## src/rtl/wb_mem_tester.sv

```systemverilog
// Wishbone B4 classic memory tester: writes a seeded pattern over a word range,
// reads it back, and reports pass/fail, error count and first failing location.
module wb_mem_tester #(
  parameter logic [31:0] ADDR_BASE      = 32'h0000_0000,
  parameter int          NUM_WORDS      = 256,
  parameter int          TIMEOUT_CYCLES = 1024
) (
  input  logic        clk_i,
  input  logic        rst_i,
  input  logic        start_i,
  input  logic [31:0] seed_i,
  input  logic        invert_i,
  output logic        wb_cyc_o,
  output logic        wb_stb_o,
  output logic        wb_we_o,
  output logic [31:0] wb_adr_o,
  output logic [31:0] wb_dat_o,
  output logic [3:0]  wb_sel_o,
  input  logic        wb_ack_i,
  input  logic        wb_err_i,
  input  logic [31:0] wb_dat_i,
  output logic        busy_o,
  output logic        done_o,
  output logic        pass_o,
  output logic        timeout_o,
  output logic [15:0] err_count_o,
  output logic [31:0] fail_addr_o,
  output logic [31:0] fail_data_o
);

  // state  | meaning
  // IDLE   | waiting for start
  // WR     | write transaction active, waiting for ack/err
  // WR_GAP | one idle cycle between writes
  // RD     | read transaction active, compare on ack
  // RD_GAP | one idle cycle between reads
  // DONE   | results valid, start re-arms
  typedef enum logic [2:0] {
    S_IDLE,
    S_WR,
    S_WR_GAP,
    S_RD,
    S_RD_GAP,
    S_DONE
  } state_e;

  localparam logic [16:0] LAST_IDX = 17'(NUM_WORDS - 1);
  localparam logic [15:0] WAIT_LOAD = 16'(TIMEOUT_CYCLES - 1);

  state_e      state_q, state_d;
  logic [16:0] idx_q, idx_d;
  logic [31:0] seed_q, seed_d;
  logic        invert_q, invert_d;
  logic [15:0] wait_q, wait_d;
  logic        timeout_q, timeout_d;
  logic [15:0] err_cnt_q, err_cnt_d;
  logic [31:0] fail_addr_q, fail_addr_d;
  logic [31:0] fail_data_q, fail_data_d;

  logic [31:0] cur_adr;
  logic [31:0] cur_pat;
  logic        term;
  logic        clear;
  logic        fail_ev;
  logic [31:0] fail_dat;

  assign cur_adr = ADDR_BASE + {14'b0, idx_q[15:0], 2'b00};
  assign cur_pat = seed_q ^ {16'h0, idx_q[15:0]} ^ {idx_q[15:0], 16'h0} ^ {32{invert_q}};
  assign term    = wb_ack_i | wb_err_i;

  always_comb begin
    state_d   = state_q;
    idx_d     = idx_q;
    seed_d    = seed_q;
    invert_d  = invert_q;
    wait_d    = wait_q;
    timeout_d = timeout_q;
    clear     = 1'b0;
    fail_ev   = 1'b0;
    fail_dat  = 32'h0;
    wb_cyc_o  = 1'b0;
    wb_stb_o  = 1'b0;
    wb_we_o   = 1'b0;
    wb_adr_o  = 32'h0;
    wb_dat_o  = 32'h0;
    wb_sel_o  = 4'h0;

    case (state_q)
      S_IDLE, S_DONE: begin
        if (start_i) begin
          seed_d    = seed_i;
          invert_d  = invert_i;
          idx_d     = 17'd0;
          wait_d    = WAIT_LOAD;
          timeout_d = 1'b0;
          clear     = 1'b1;
          state_d   = S_WR;
        end
      end

      S_WR: begin
        wb_cyc_o = 1'b1;
        wb_stb_o = 1'b1;
        wb_we_o  = 1'b1;
        wb_adr_o = cur_adr;
        wb_dat_o = cur_pat;
        wb_sel_o = 4'hF;
        if (term) begin
          fail_ev = wb_err_i;
          state_d = S_WR_GAP;
        end else if (wait_q == 16'd0) begin
          timeout_d = 1'b1;
          fail_ev   = 1'b1;
          state_d   = S_DONE;
        end else begin
          wait_d = wait_q - 16'd1;
        end
      end

      S_WR_GAP: begin
        wait_d = WAIT_LOAD;
        if (idx_q == LAST_IDX) begin
          idx_d   = 17'd0;
          state_d = S_RD;
        end else begin
          idx_d   = idx_q + 17'd1;
          state_d = S_WR;
        end
      end

      S_RD: begin
        wb_cyc_o = 1'b1;
        wb_stb_o = 1'b1;
        wb_adr_o = cur_adr;
        wb_sel_o = 4'hF;
        if (term) begin
          // err takes precedence over ack: no data compare on a bus error
          if (wb_err_i) begin
            fail_ev = 1'b1;
          end else if (wb_dat_i != cur_pat) begin
            fail_ev  = 1'b1;
            fail_dat = wb_dat_i;
          end
          state_d = S_RD_GAP;
        end else if (wait_q == 16'd0) begin
          timeout_d = 1'b1;
          fail_ev   = 1'b1;
          state_d   = S_DONE;
        end else begin
          wait_d = wait_q - 16'd1;
        end
      end

      S_RD_GAP: begin
        wait_d = WAIT_LOAD;
        if (idx_q == LAST_IDX) begin
          state_d = S_DONE;
        end else begin
          idx_d   = idx_q + 17'd1;
          state_d = S_RD;
        end
      end

      default: state_d = S_IDLE;
    endcase
  end

  always_comb begin
    err_cnt_d   = err_cnt_q;
    fail_addr_d = fail_addr_q;
    fail_data_d = fail_data_q;
    if (clear) begin
      err_cnt_d   = 16'h0;
      fail_addr_d = 32'h0;
      fail_data_d = 32'h0;
    end else if (fail_ev) begin
      if (err_cnt_q != 16'hFFFF) begin
        err_cnt_d = err_cnt_q + 16'd1;
      end
      if (err_cnt_q == 16'h0) begin
        fail_addr_d = cur_adr;
        fail_data_d = fail_dat;
      end
    end
  end

  always_ff @(posedge clk_i) begin
    if (rst_i) begin
      state_q     <= S_IDLE;
      idx_q       <= 17'd0;
      seed_q      <= 32'h0;
      invert_q    <= 1'b0;
      wait_q      <= 16'h0;
      timeout_q   <= 1'b0;
      err_cnt_q   <= 16'h0;
      fail_addr_q <= 32'h0;
      fail_data_q <= 32'h0;
    end else begin
      state_q     <= state_d;
      idx_q       <= idx_d;
      seed_q      <= seed_d;
      invert_q    <= invert_d;
      wait_q      <= wait_d;
      timeout_q   <= timeout_d;
      err_cnt_q   <= err_cnt_d;
      fail_addr_q <= fail_addr_d;
      fail_data_q <= fail_data_d;
    end
  end

  assign busy_o      = (state_q == S_WR) || (state_q == S_WR_GAP) ||
                       (state_q == S_RD) || (state_q == S_RD_GAP);
  assign done_o      = (state_q == S_DONE);
  assign pass_o      = done_o && (err_cnt_q == 16'h0) && !timeout_q;
  assign timeout_o   = timeout_q;
  assign err_count_o = err_cnt_q;
  assign fail_addr_o = fail_addr_q;
  assign fail_data_o = fail_data_q;

endmodule

```

## config.mk

```make
export PLATFORM = ihp-sg13g2
export DESIGN_NAME = wb_mem_tester
export DESIGN_NICKNAME = d
export VERILOG_FILES = /design/src/rtl/wb_mem_tester.sv
export SDC_FILE = /design/constraint.sdc
export NUM_CORES = 1
export LEC_CHECK = 0
export BUFFER_PORTS_ARGS = -buffer_cell sg13g2_buf_2
export CAP_MARGIN = 20
export CORE_MARGIN = 24
export CORE_UTILIZATION = 55
export CTS_CLUSTER_DIAMETER = 40
export CTS_CLUSTER_SIZE = 5
export DETAILED_ROUTE_END_ITERATION = 12
export PLACE_DENSITY_LB_ADDON = 0.15
export SYNTH_ARGS = -nofsm -noshare
export SYNTH_HDL_FRONTEND = slang
export SYNTH_SLANG_ARGS = --single-unit
```

## constraint.sdc

```tcl
create_clock -name clk_i -period 2.6 [get_ports clk_i]
set_input_delay 0.13 -clock clk_i [delete_from_list [all_inputs] [get_ports clk_i]]
set_output_delay 0.13 -clock clk_i [all_outputs]
set_load 0.05 [all_outputs]
```

After elaboration in Yosys (flattened, before gate mapping)
Index checks and enable logic that the tools add are counted.
{"block": "word_totals", "register_bits": 134, "in_bits": 70, "output_inout_bits": 155, "word_cells": 87}
{"block": "op_classes", "n_addsub": 3, "n_eq_ne": 13, "n_mux": 36, "n_bitwise": 4, "reduce_logical": 22}
{"cell": "$mux W32", "count": 5}
{"cell": "$xor A32 B32 Y32", "count": 2}
{"cell": "$mux W17", "count": 3}
{"cell": "$pmux W17 S3", "count": 1}
{"cell": "$mux W16", "count": 3}
{"cell": "$pmux W16 S3", "count": 1}
{"cell": "$logic_not A16 Y1", "count": 2}
{"cell": "$ne A32 B32 Y1", "count": 1}
{"cell": "$xor A32 B16 Y32", "count": 1}
{"cell": "$mux W18", "count": 1}
{"cell": "$add A17 B1 Y17 const B", "count": 1}
{"cell": "$eq A17 B8 Y1 const B", "count": 1}
{"cell": "$add A16 B1 Y16 const B", "count": 1}
{"cell": "$ne A16 B16 Y1 const B", "count": 1}
{"cell": "$sub A16 B1 Y16 const B", "count": 1}
{"cell": "$mux W3", "count": 5}
{"cell": "$pmux W3 S5", "count": 1}
{"cell": "$mux W1", "count": 12}
{"cell": "$ne A2 B2 Y1 const B", "count": 4}
{"cell": "$reduce_and A4 Y1", "count": 2}
{"cell": "$reduce_or A2 Y1", "count": 4}
{"cell": "$eq A3 B2 Y1 const B", "count": 2}
{"cell": "$eq A3 B3 Y1 const B", "count": 2}
{"cell": "$reduce_and A2 Y1", "count": 3}
{"cell": "other kinds (13)", "count": 18}

Logic depth before layout (Yosys ltp)
Gate-level depths: netlist (run 1).
{"block": "logic_depth", "depth_word": 9, "depth_mapped": 14, "ltp_nobuf": 8}

Worst setup path after synthesis (run 1)
Ideal clock, no wire load.
{"block": "synth_timing", "path_type": "flip-flop to flip-flop", "from": "register invert_q", "to": "register fail_data_q[10] (netlist: fail_data_o[10])", "setup_ns": 0.127, "arrival_ns": 1.759, "required_time_ns": 2.473, "path_slack_ns": 0.714, "path_stages_with_launch": 14, "n_path_buf": 5, "period_less_slack_ns": 1.886, "path_cell_list": "dfrbpq_1 buf_16 buf_8 xor2_1 mux2_1 nor2_1 nand4_1 or4_1 nor4_2 buf_4 o21ai_1 buf_4 buf_16 o21ai_1"}
{"block": "synth_via", "elab_chain_cells": 7, "word_cells_on_any_way": 11, "classes_between": "eq/ne: 1; mux: 8; bitwise: 1; reduce/logical: 1"}
{"item": "start, declared", "line_no": "53", "text": "logic invert_q, invert_d;"}
{"item": "start signal, assigned", "line_no": "202", "text": "invert_q <= invert_d;"}
{"item": "$xor A32 B32 Y32 (*)", "line_no": "68", "text": "assign cur_pat = seed_q ^ {16'h0, idx_q[15:0]} ^ {idx_q[15:0], 16'h0} ^ {32{invert_q}};"}
{"item": "$ne A32 B32 Y1 (*)", "line_no": "140", "text": "end else if (wb_dat_i != cur_pat) begin"}
{"item": "$mux W1", "line_no": "140"}
{"item": "$mux W1", "line_no": "138", "text": "if (wb_err_i) begin"}
{"item": "$mux W1", "line_no": "136", "text": "if (term) begin"}
{"item": "$pmux W1 S2", "line_no": "88", "text": "case (state_q)"}
{"item": "$reduce_and A2 Y1 (no source line)"}
{"item": "end signal, assigned", "line_no": "207", "text": "fail_data_q <= fail_data_d;"}
{"item": "end, declared", "line_no": "58", "text": "logic [31:0] fail_data_q, fail_data_d;"}
Mark *: on every way between the ends. The rest lies on a longest branch, timed or not.
A chain may end at the register's enable or synchronous reset.

Worst setup path in the final report (run 1)
{"block": "layout_timing", "from": "register invert_q", "to": "register fail_addr_q[17] (netlist: fail_addr_o[17])"}
{"block": "layout_via", "elab_chain_cells": 7}
{"item": "$xor A32 B32 Y32", "line_no": "68"}
{"item": "$ne A32 B32 Y1", "line_no": "140"}
{"item": "$mux W1", "line_no": "140"}
{"item": "$mux W1", "line_no": "138"}
{"item": "$mux W1", "line_no": "136"}
{"item": "$pmux W1 S2", "line_no": "88"}
{"item": "$reduce_and A2 Y1 (no source line)"}
{"item": "end signal, assigned", "line_no": "206", "text": "fail_addr_q <= fail_addr_d;"}
{"item": "end, declared", "line_no": "57", "text": "logic [31:0] fail_addr_q, fail_addr_d;"}
No other way between the ends.

==> insert_results.sql, run 1 <==
INSERT INTO impl_metrics (metric_group, metric, value, unit) VALUES
('power', 'cell_internal_pwr', '4.97', 'mW'),
('setup_path', 'reg2regPathDepth', '11', ''),
('finish', 'final_nets', '1595', ''),
('finish', 'area_growth', '32.0', '%'),
('logic_synthesis', 'post-synth-top-area-fraction', '41.8', '%'),
('setup_path', 'required', '2.83', 'ns'),
('placed_design', 'io_buffers', '192', ''),
('sta', 'period_share', '93.1', '%'),
('logic_synthesis', 'yosys.cell_types.count', '35', ''),
('route', 'drt_first_pass_iters', '4', ''),
('route', 'route.metal4.wl', '1.75', 'mm'),
('clock_tree', 'clock_tree.buffer_depth', '3', ''),
('global_routing', 'antenna_violations_before_repair', '0', ''),
('sta', 'fin_worst_skew', '0.0125', 'ns'),
('power', 'power_density', '302', 'mW/mm^2'),
('sta', 'finalSetupTns', '0', 'ns'),
('min_path', 'timing.hold.worst.class', 'in2reg', ''),
('run_status', 'status', 'complete, but fails checks', ''),
('power', 'static-leakage-power', '595', 'nW'),
('logic_synthesis', 'ys.warnings.count', '1', ''),
('floorplan', 'chipWidth', '217', 'um'),
('run_status', 'failed_checks', 'max-fanout violations', ''),
('global_routing', 'grt_util_all_layers', '11.5', '%'),
('route', 'final_antenna_net_count', '0', ''),
('power', 'comb_power_share', '11.7', '%'),
('clock_tree', 'cell_at_the_root_of_the_clock_tree', 'buf_8', ''),
('clock_tree', 'tritoncts_num_sinks', '134', ''),
('placed_design', 'place.detailed.instances', '1408', ''),
('logic_synthesis', 'syn-mean-instance-area', '14.4', 'um^2'),
('power', 'seq_power_share', '46.5', '%'),
('power', 'sw_frac_of_total', '20.8', '%'),
('route', 'wl_metal2', '21.0', 'mm'),
('placed_design', 'finalWeightedCongestion', '0.600', ''),
('floorplan', 'std_cell_core_area', '0.0281', 'mm^2'),
('global_routing', 'grt_pass1_vias', '8716', ''),
('route', 'detailroute.wirelength.metal3', '19.0', 'mm'),
('clock_tree', 'tritoncts.num_buffers', '49', ''),
('floorplan', 'fp.dieH', '217', 'um'),
('route', 'vias', '8644', ''),
('setup_path', 'cp-start-kind', 'register', ''),
('clock_tree', 'clkLatencyLatePin', '0.37', 'ns'),
('logic_synthesis', 'post_synth_main_area_contributors', 'dfrbpq_1, xnor2_1, nand2_1', ''),
('floorplan', 'num_tap_cells', '0', ''),
('clock_tree', 'tritoncts_clock_tree', 'built', ''),
('sta', 'actual_transition_at_the_worst_max_transition_pin', '0.417', 'ns'),
('sta', 'report.final.hold_viol_count', '0', ''),
('sta', 'maxSlewViolCount', '0', ''),
('finish', 'n_antenna_cell', '0', ''),
('logic_synthesis', 'post_synth_inst_count', '1091', ''),
('power', 'net-switching-power', '1.30', 'mW'),
('logic_synthesis', 'yosys_register_bits', '134', ''),
('global_routing', 'globalRoute.totalOverflow', '0', ''),
('sta', 'drv_fanout', '1', ''),
('sta', 'timing.final.crit_period', '2.42', 'ns'),
('placed_design', 'hpwlAfterDp', '32.4', 'mm'),
('sta', 'hold_ws', '0.00510', 'ns'),
('logic_synthesis', 'synth_sequential_area_ratio', '41.8', '%'),
('sta', 'worst_slew_margin_rel', '83.4', '%'),
('route', 'wire_per_inst', '27.3', 'um'),
('global_routing', 'grt_start_max_net_pins', '17', ''),
('floorplan', 'row_count', '44', ''),
('setup_path', 'worst_setup_path_end_kind', 'register', ''),
('logic_synthesis', 'netlist_area', '0.0157', 'mm^2'),
('route', 'drc', '0', ''),
('floorplan', 'dieArea', '0.0471', 'mm^2'),
('clock_tree', 'clk_pin_slew', '0.02', 'ns'),
('setup_path', 'timing.critical_path.fanout_max', '8', ''),
('floorplan', 'io_pins', '225', ''),
('setup_path', 'timing_worst_setup_path_type', 'reg2reg', ''),
('floorplan', 'initial_core_utilization', '55.9', '%'),
('min_path', 'worstHoldPathCells', '3', '');
## routing by layer
metal	global-route usage [%]	up-vias	part of all wire, %
Metal2	27.8	3974	50
Metal4	0.462	2	4.2
Metal5	0	-	0.034
Metal1	-	4415	-
Metal3	18.9	253	45
## logic make-up after synthesis
family / synth area share, %
AND/OR/NAND/NOR: 24.8
AO/OA/AOI/OAI: 11.7
buffers and inverters: 9.33
flip-flops: 41.8
XOR/XNOR: 9.42
multiplexers: 2.89
other: 0.0923
## sequential cells by signal, summed over array words and instances (netlist names)
register and count:
idx_q 17, seed_q 32, invert_q 1, fail_addr_o 16
state_q 3, wait_q 16, fail_data_o 32, err_count_o 16
timeout_o 1
## final timing paths
path	slack, ns	end	start
setup / recovery	0.18	fail_addr_o[17]	invert_q
setup reg to reg	0.18	fail_addr_o[17]	invert_q
hold reg to reg	0.28	wait_q[15]	wait_q[15]
hold / removal	0.005	wait_q[4]	rst_i
## cell usage in the layout (no fill, tap or decap), types with 5 or more instances in the layout
cell / Yosys / final
buf_2: 14 / 196
dfrbpq_1: 134 / 134
tiehi: 1 / 134
nor2_1: 106 / 106
nand2_1: 106 / 106
a21oi_1: 83 / 83
buf_1: 98 / 78
o21ai_1: 76 / 76
nand3_1: 72 / 72
inv_1: 61 / 67
xnor2_1: 67 / 67
dlygate4sd3_1: 0 / 65
and2_1: 36 / 36
xor2_1: 35 / 35
buf_8: 3 / 34
tielo: 1 / 32
mux2_1: 25 / 25
nor3_1: 23 / 23
a22oi_1: 23 / 23
nor2b_1: 22 / 22
nand2b_1: 19 / 19
nand4_1: 17 / 17
nor4_1: 16 / 16
buf_16: 4 / 16
or2_1: 11 / 11
and4_1: 7 / 7
a221oi_1: 6 / 6
or4_1: 5 / 5
## Yosys cell counts
| library cell | count |
|---|---|
| dfrbpq_1 | 134 |
| nand2_1 | 106 |
| nor2_1 | 106 |
| buf_1 | 98 |
| a21oi_1 | 83 |
| o21ai_1 | 76 |
| nand3_1 | 72 |
| xnor2_1 | 67 |
| inv_1 | 61 |
| and2_1 | 36 |
| xor2_1 | 35 |
| mux2_1 | 25 |
| a22oi_1 | 23 |
| nor3_1 | 23 |
| nor2b_1 | 22 |
| nand2b_1 | 19 |
| nand4_1 | 17 |
| nor4_1 | 16 |
| buf_2 | 14 |
| or2_1 | 11 |
| and4_1 | 7 |
| a221oi_1 | 6 |
| or4_1 | 5 |
| a21o_1 | 4 |
| buf_16 | 4 |
| or3_1 | 4 |
| and3_1 | 3 |
| buf_4 | 3 |
| buf_8 | 3 |
| nand3b_1 | 3 |
| a21oi_2 | 1 |
| nor3_2 | 1 |
| nor4_2 | 1 |
| tiehi | 1 |
| tielo | 1 |
## worst max-delay path, cell delays in order, from the launching register on
cell and delay [ns]:
dfrbpq_1 0.31, buf_8 0.15, xnor2_1 0.30, xor2_1 0.15
a221oi_1 0.19, nand4_1 0.15, or2_1 0.21, nor4_2 0.25
buf_2 0.19, buf_1 0.19, o21ai_1 0.11, a21oi_1 0.08
## per-stage QoR
step / util [%] / setup WS, ns / instance area (um^2)
after floorplan: - / 0.714 / 16900
after global placement: 64.6 / 0.345 / 18100
after detailed placement: 64.6 / 0.221 / 18100
after CTS: 73.8 / 0.215 / 20700
after global routing: 73.9 / 0.00631 / 20800
final: 73.9 / 0.181 / 20800
## power by group through the flow
| stage | sequential [mW] | clock (mW) | combinational (mW) |
|---|---|---|---|
| after floorplan | 2.91 | 0 | 0.513 |
| after global placement | 2.93 | 0 | 0.646 |
| after detailed placement | 2.94 | 0 | 0.652 |
| after CTS | 2.91 | 2.64 | 0.716 |
| after global routing | 2.92 | 2.75 | 0.793 |
| final | 2.92 | 2.62 | 0.734 |
## final cells by class
type,instances,area [um^2]
repair buffers,341,3440
flip-flops and latches,134,6560
tie cells,166,1200
clock inverters,6,32.7
fillers,1306,7340
clock buffers,49,1500
multi-input cells,772,7680
inverters,61,332
## timing repair
| item | 4_1_cts | 5_1_grt |
|---|---|---|
| hold endpoints to repair | 65 | 0 |
| hold buffers | 65 | 0 |
| setup buffers | 0 | 1 |
| resized for setup | 0 | 0 |
| setup endpoints to repair | 0 | 5 |
Power figures use the tool's default switching activity.
==> inputs of run 2 (changes only) <==
==> constraint.sdc (replaced) <==
create_clock -name clk_i -period 2.6 [get_ports clk_i]
set_input_delay 0.13 -clock clk_i [delete_from_list [all_inputs] [get_ports clk_i]]
set_output_delay 0.13 -clock clk_i [all_outputs]
set_load 0.02 [all_outputs]
==> insert_results.sql, run 2 (synthesis gave the netlist of run 1 again) <==
INSERT INTO impl_metrics (metric_group, metric, value, unit) VALUES
('global_routing', 'globalRoute.totalOverflow', '0', ''),
('power', 'power_density', '298', 'mW/mm^2'),
('sta', 'drv_fanout', '1', ''),
('run_status', 'failed_checks', 'max-fanout violations', ''),
('floorplan', 'fp.dieH', '217', 'um'),
('setup_path', 'reg2regPathDepth', '11', ''),
('clock_tree', 'ctsHtreeMaxLevel', '5', ''),
('route', 'drt-total-wl', '41.6', 'mm'),
('route', 'wire_per_inst', '27.2', 'um'),
('floorplan', 'io_pins', '225', ''),
('power', 'vdd.ir_drop.worst', '0.00694', 'V'),
('sta', 'worst_slew_margin_rel', '83.0', '%'),
('power', 'clockPowerShare', '42.1', '%'),
('sta', 'grt_setup_unrepaired', 'false', ''),
('sta', 'finalSetupTns', '0', 'ns'),
('clock_tree', 'tritoncts_num_sinks', '134', ''),
('power', 'static-leakage-power', '595', 'nW'),
('route', 'detailedRoute.firstIterationViolations', '594', ''),
('global_routing', 'grt_util_all_layers', '11.6', '%'),
('route', 'route.metal4.wl', '2.19', 'mm'),
('clock_tree', 'clk_pin_slew', '0.02', 'ns'),
('floorplan', 'num_tap_cells', '0', ''),
('floorplan', 'initial_core_utilization', '55.9', '%'),
('global_routing', 'grt_start_max_net_pins', '17', ''),
('finish', 'mostFrequentLayoutCell', 'buf_2', ''),
('sta', 'actual_transition_at_the_worst_max_transition_pin', '0.427', 'ns'),
('power', 'seq_power_share', '47.2', '%'),
('power', 'sw_frac_of_total', '19.6', '%'),
('run', 'max_cap_violations', '0', ''),
('min_path', 'timing.hold.worst.class', 'in2reg', ''),
('sta', 'fin_worst_skew', '0.00840', 'ns'),
('global_routing', 'grt_pass1_vias', '8752', ''),
('sta', 'report.final.hold_viol_count', '0', ''),
('sta', 'final-setup-viol-count', '0', ''),
('clock_tree', 'clock_tree.buffer_depth', '3', ''),
('finish', 'layout_common_cells', 'buf_2, dfrbpq_1, tiehi', ''),
('placed_design', 'finalWeightedCongestion', '0.604', ''),
('route', 'drt_first_pass_iters', '5', ''),
('floorplan', 'std_cell_core_area', '0.0281', 'mm^2'),
('floorplan', 'chipWidth', '217', 'um'),
('finish', 'area_growth', '32.0', '%'),
('finish', 'final.fill_count', '1308', ''),
('setup_path', 'critical_path.endpoint', 'err_count_o[13]', ''),
('global_routing', 'antenna_violations_before_repair', '0', ''),
('setup_path', 'timing_worst_setup_path_type', 'reg2reg', ''),
('finish', 'final_layout_size_suffix_gt1_share', '16.3', '%'),
('finish', 'design_area', '0.0208', 'mm^2'),
('setup_path', 'setup.reg_to_reg.worst_slack', '0.20', 'ns'),
('route', 'vias', '8707', ''),
('power', 'cell_internal_pwr', '4.97', 'mW'),
('clock_tree', 'cell_at_the_root_of_the_clock_tree', 'buf_8', ''),
('clock_tree', 'tritoncts.num_buffers', '49', ''),
('route', 'drc', '0', ''),
('run_status', 'status', 'complete, but fails checks', ''),
('finish', 'final_nets', '1594', ''),
('setup_path', 'rr_startpoint', 'invert_q', ''),
('sta', 'maxSlewViolCount', '0', ''),
('setup_path', 'timing.rr.end', 'err_count_o[13]', ''),
('power', 'net-switching-power', '1.21', 'mW'),
('floorplan', 'dieArea', '0.0471', 'mm^2'),
('setup_path', 'critical_path_arrival', '2.63', 'ns'),
('clock_tree', 'clkLatencyLatePin', '0.37', 'ns'),
('global_routing', 'grt_pass1_wl', '62.5', 'mm'),
('finish', 'n_antenna_cell', '0', ''),
('placed_design', 'placed_area', '0.0181', 'mm^2'),
('setup_path', 'worst_setup_path_end_kind', 'register', ''),
('sta', 'hold_ws', '0.0606', 'ns'),
('route', 'avg_vias_per_cell', '5.70', ''),
('setup_path', 'required', '2.83', 'ns'),
('power', 'comb_power_share', '10.7', '%'),
('finish', 'area.sequential', '0.00656', 'mm^2'),
('setup_path', 'cp-start-kind', 'register', ''),
('finish', 'multi_input_area', '0.00768', 'mm^2'),
('route', 'wl_metal2', '20.4', 'mm'),
('floorplan', 'row_count', '44', ''),
('clock_tree', 'tritoncts_clock_tree', 'built', ''),
('setup_path', 'worst_setup_path_startpoint', 'invert_q', ''),
('setup_path', 'timing.critical_path.fanout_max', '8', ''),
('route', 'final_antenna_net_count', '0', ''),
('sta', 'period_share', '92.4', '%'),
('placed_design', 'io_buffers', '192', ''),
('sta', 'max_freq', '416', 'MHz'),
('route', 'detailroute.wirelength.metal3', '18.9', 'mm'),
('placed_design', 'hpwlAfterDp', '32.4', 'mm'),
('sta', 'timing.final.crit_period', '2.40', 'ns');
run 2: cell count changes in the layout (fill, tap and decap cells not counted):
cell	change
dlygate4sd3_1	+1
buf_1	-1
buf_4	-1
run 2: stage by stage:
| step | std cells | power, mW | utilization, % | setup WS, ns |
|---|---|---|---|---|
| 5_1_grt | 1528 | 6.36 | 73.9 | 0.0373 |
| 3_5_place_dp | 1407 | 3.52 | 64.5 | 0.247 |
| 4_1_cts | 1528 | 6.17 | 73.9 | 0.235 |
| 2_1_floorplan | 1255 | 3.36 | - | 0.714 |
| 6_report | 1528 | 6.18 | 73.9 | 0.198 |
| 3_3_place_gp | 1407 | 3.51 | 64.5 | 0.348 |
run 2: layer usage:
layer | GRT usage (%) | vias up | share of wire [%]
Metal4 | 0.250 | 12 | 5.3
Metal1 | - | 4412 | -
Metal2 | 28.2 | 3960 | 49
Metal3 | 18.8 | 323 | 45
Metal5 | 0 | - | 0.24
run 2: power groups by stage:
stage | logic, mW | clock network (mW) | registers, mW
floorplan | 0.448 | 0 | 2.91
global placement | 0.578 | 0 | 2.94
detailed placement | 0.582 | 0 | 2.94
CTS | 0.647 | 2.61 | 2.92
global route | 0.724 | 2.71 | 2.92
finish | 0.663 | 2.60 | 2.92
run 2: how the worst min path moves through the flow:
| stage | startpoint | endpoint | slack, ns | depth (start not counted) |
|---|---|---|---|---|
| floorplan | wb_dat_i[10] | fail_data_o[10] | 0.23 | 2 |
| global placement | wait_q[15] | wait_q[15] | 0.27 | 2 |
| detailed placement | wait_q[15] | wait_q[15] | 0.28 | 2 |
| CTS | start_i | state_q[1] | 0.04 | 3 |
| global route | start_i | state_q[1] | 0.06 | 3 |
| finish | start_i | state_q[1] | 0.06 | 3 |
run 2: repair_timing:
action                     CTS  global route
gates resized for setup      0             0
setup endpoints to repair    0             0
setup buffers                0             0
hold endpoints to repair    66             0
hold buffers                66             0
run 2: cell type report:
cell class | instances | area share, %
clock inverters | 6 | 0.157
flip-flops and latches | 134 | 31.6
clock buffers | 49 | 7.25
inverters | 61 | 1.60
repair buffers | 340 | 16.6
tie cells | 166 | 5.81
multi-input cells | 772 | 37.0
run 2: critical path, stage by stage (launching register included):
cell and delay (ns):
dfrbpq_1 0.30, buf_8 0.15, xnor2_1 0.29, xor2_1 0.14
a221oi_1 0.20, nand4_1 0.16, or2_1 0.20, nor4_2 0.22
buf_2 0.19, buf_1 0.20, nor4_1 0.09, nor3_1 0.12
==> inputs of run 3 (changes only) <==
--- a/config.mk
+++ b/config.mk
@@ -7,8 +7,10 @@
 export LEC_CHECK = 0
 export BUFFER_PORTS_ARGS = -buffer_cell sg13g2_buf_2
 export CAP_MARGIN = 20
+export CELL_PAD_IN_SITES_DETAIL_PLACEMENT = 1
+export CELL_PAD_IN_SITES_GLOBAL_PLACEMENT = 1
 export CORE_MARGIN = 24
-export CORE_UTILIZATION = 55
+export CORE_UTILIZATION = 39
 export CTS_CLUSTER_DIAMETER = 40
 export CTS_CLUSTER_SIZE = 5
 export DETAILED_ROUTE_END_ITERATION = 12
==> constraint.sdc (replaced) <==
create_clock -name clk_i -period 2.2 [get_ports clk_i]
set_input_delay 0.11 -clock clk_i [delete_from_list [all_inputs] [get_ports clk_i]]
set_output_delay 0.11 -clock clk_i [all_outputs]
set_load 0.02 [all_outputs]
==> insert_results.sql, run 3 (synthesis gave the netlist of run 1 again) <==
INSERT INTO impl_metrics (metric_group, metric, value, unit) VALUES
('power', 'net-switching-power', '1.51', 'mW'),
('clock_tree', 'tritoncts_num_sinks', '134', ''),
('global_routing', 'grt_pass1_wl', '68.9', 'mm'),
('global_routing', 'grt_util_all_layers', '9.84', '%'),
('sta', 'report.final.hold_viol_count', '0', ''),
('setup_path', 'rr_startpoint', 'invert_q', ''),
('clock_tree', 'clk_pin_slew', '0.03', 'ns'),
('power', 'fin_total_pwr', '7.41', 'mW'),
('floorplan', 'initial_core_utilization', '39.9', '%'),
('min_path', 'hold_path_startpoint', 'start_i', ''),
('floorplan', 'row_count', '52', ''),
('power', 'vdd.ir_drop.worst', '0.00879', 'V'),
('floorplan', 'num_tap_cells', '0', ''),
('sta', 'drv_fanout', '1', ''),
('sta', 'fin_worst_skew', '0.00975', 'ns'),
('sta', 'period_share', '97.4', '%'),
('clock_tree', 'clkLatencyLatePin', '0.37', 'ns'),
('route', 'avg_vias_per_cell', '5.43', ''),
('clock_tree', 'cell_at_the_root_of_the_clock_tree', 'buf_8', ''),
('setup_path', 'reg2regPathDepth', '13', ''),
('min_path', 'timing.hold.worst.class', 'in2reg', ''),
('setup_path', 'setup.reg_to_reg.worst_slack', '0.06', 'ns'),
('setup_path', 'timing.rr.end', 'err_count_o[14]', ''),
('route', 'drt-total-wl', '46.7', 'mm'),
('route', 'final_antenna_net_count', '0', ''),
('finish', 'area_growth', '35.4', '%'),
('route', 'drc', '0', ''),
('setup_path', 'worst_setup_path_startpoint', 'invert_q', ''),
('route', 'wire_per_inst', '29.5', 'um'),
('route', 'vias', '8608', ''),
('floorplan', 'io_pins', '225', ''),
('clock_tree', 'tritoncts_clock_tree', 'built', ''),
('placed_design', 'io_buffers', '192', ''),
('clock_tree', 'tritoncts.num_buffers', '49', ''),
('placed_design', 'hpwlAfterDp', '37.4', 'mm'),
('min_path', 'holdPathEnd', 'state_q[1]', ''),
('run_status', 'status', 'complete, but fails checks', ''),
('power', 'static-leakage-power', '1110', 'nW'),
('route', 'detailedRoute.firstIterationViolations', '396', ''),
('global_routing', 'globalRoute.totalOverflow', '0', ''),
('finish', 'mostFrequentLayoutCell', 'buf_2', ''),
('setup_path', 'critical_path_arrival', '2.39', 'ns'),
('setup_path', 'cp-start-kind', 'register', ''),
('floorplan', 'dieArea', '0.0619', 'mm^2'),
('run_status', 'failed_checks', 'max-fanout violations', ''),
('finish', 'final_layout_size_suffix_gt1_share', '17.2', '%'),
('setup_path', 'worst_setup_path_end_kind', 'register', ''),
('power', 'seq_power_share', '46.5', '%'),
('route', 'drt_first_pass_iters', '5', ''),
('sta', 'actual_transition_at_the_worst_max_transition_pin', '0.400', 'ns'),
('floorplan', 'std_cell_core_area', '0.0394', 'mm^2'),
('clock_tree', 'ctsHtreeMaxLevel', '5', ''),
('placed_design', 'placed_area', '0.0185', 'mm^2'),
('finish', 'n_antenna_cell', '0', ''),
('power', 'clockPowerShare', '42.1', '%'),
('power', 'sw_frac_of_total', '20.3', '%'),
('finish', 'final_nets', '1650', ''),
('sta', 'timing.final.crit_period', '2.14', 'ns'),
('finish', 'design_area', '0.0213', 'mm^2'),
('clock_tree', 'clock_tree.buffer_depth', '3', ''),
('sta', 'worst_slew_margin_rel', '84.1', '%'),
('global_routing', 'grt_pass1_vias', '9272', ''),
('power', 'cell_internal_pwr', '5.90', 'mW'),
('sta', 'maxSlewViolCount', '0', ''),
('sta', 'max_freq', '467', 'MHz'),
('sta', 'final-setup-viol-count', '0', ''),
('placed_design', 'finalWeightedCongestion', '0.553', ''),
('global_routing', 'grt_start_max_net_pins', '17', ''),
('power', 'comb_power_share', '11.4', '%'),
('run', 'max_cap_violations', '0', ''),
('finish', 'layout_common_cells', 'buf_2, dfrbpq_1, tiehi', ''),
('floorplan', 'chipWidth', '249', 'um'),
('power', 'power_density', '348', 'mW/mm^2'),
('min_path', 'worstHoldPathCells', '3', ''),
('setup_path', 'timing_worst_setup_path_type', 'reg2reg', ''),
('floorplan', 'fp.dieH', '249', 'um'),
('global_routing', 'antenna_violations_before_repair', '0', ''),
('setup_path', 'timing.critical_path.fanout_max', '8', ''),
('setup_path', 'required', '2.45', 'ns');
-- run 3: final cells by class --
type                            count  area [um^2]
Inverter                           61          332
Timing Repair Buffer              396         3960
Clock buffer                       49         1500
Sequential cell                   134         6560
Fill cell                        2788        18100
Tie cell                          166         1200
Clock inverter                      6         32.7
Multi-Input combinational cell    772         7700
-- run 3: worst max-delay path, stage by stage, from the launching register on --
cell and delay (ns):
dfrbpq_1 0.20, buf_8 0.10, buf_4 0.11, buf_2 0.10
xnor2_1 0.14, mux2_1 0.23, nor2_1 0.08, nand4_1 0.13
or4_1 0.22, nor4_2 0.19, buf_4 0.16, buf_2 0.14
nor3_1 0.08, mux2_1 0.14
-- run 3: how the worst max path moves through the flow --
stage | depth (start not counted) | to
global route | 13 | err_count_o[14]
floorplan | 13 | fail_data_o[10]
CTS | 13 | fail_addr_o[7]
detailed placement | 13 | fail_addr_o[7]
global placement | 13 | fail_addr_o[9]
finish | 13 | err_count_o[14]
-- run 3: metrics by stage --
step | TNS, ns | worst slack [ns] | hold slack [ns] | instances | utilization (%)
global route | -0.261 | -0.0377 | 0.0191 | 1584 | 54.0
finish | 0 | 0.0573 | 0.0342 | 1584 | 54.0
detailed placement | 0 | 0.0217 | 0.275 | 1442 | 46.8
CTS | 0 | 0.0247 | 0.00264 | 1563 | 53.4
floorplan | 0 | 0.314 | 0.209 | 1255 | -
global placement | 0 | 0.0694 | 0.274 | 1442 | 46.8
-- run 3: power groups by stage --
stage                     sequential (mW)  clock [mW]  combinational [mW]
after floorplan                      3.44           0               0.530
after global placement               3.47           0               0.734
after detailed placement             3.47           0               0.739
after CTS                            3.44        3.16               0.816
after global routing                 3.45        3.29               0.930
final                                3.45        3.12               0.843
-- run 3: metal layers --
layer   routed length, um  global-route usage (%)  up-vias
Metal5                  0                       0        -
Metal3              22100                    16.8      128
Metal4                857                  0.0210        0
Metal1                  -                       -     4520
Metal2              23700                    23.1     3960
-- run 3: what timing repair did --
item	in CTS	in global routing
resized for setup	0	10
setup buffers	0	21
hold buffers	66	0
endpoints found under the hold margin	66	0
endpoints found under the setup margin	0	58
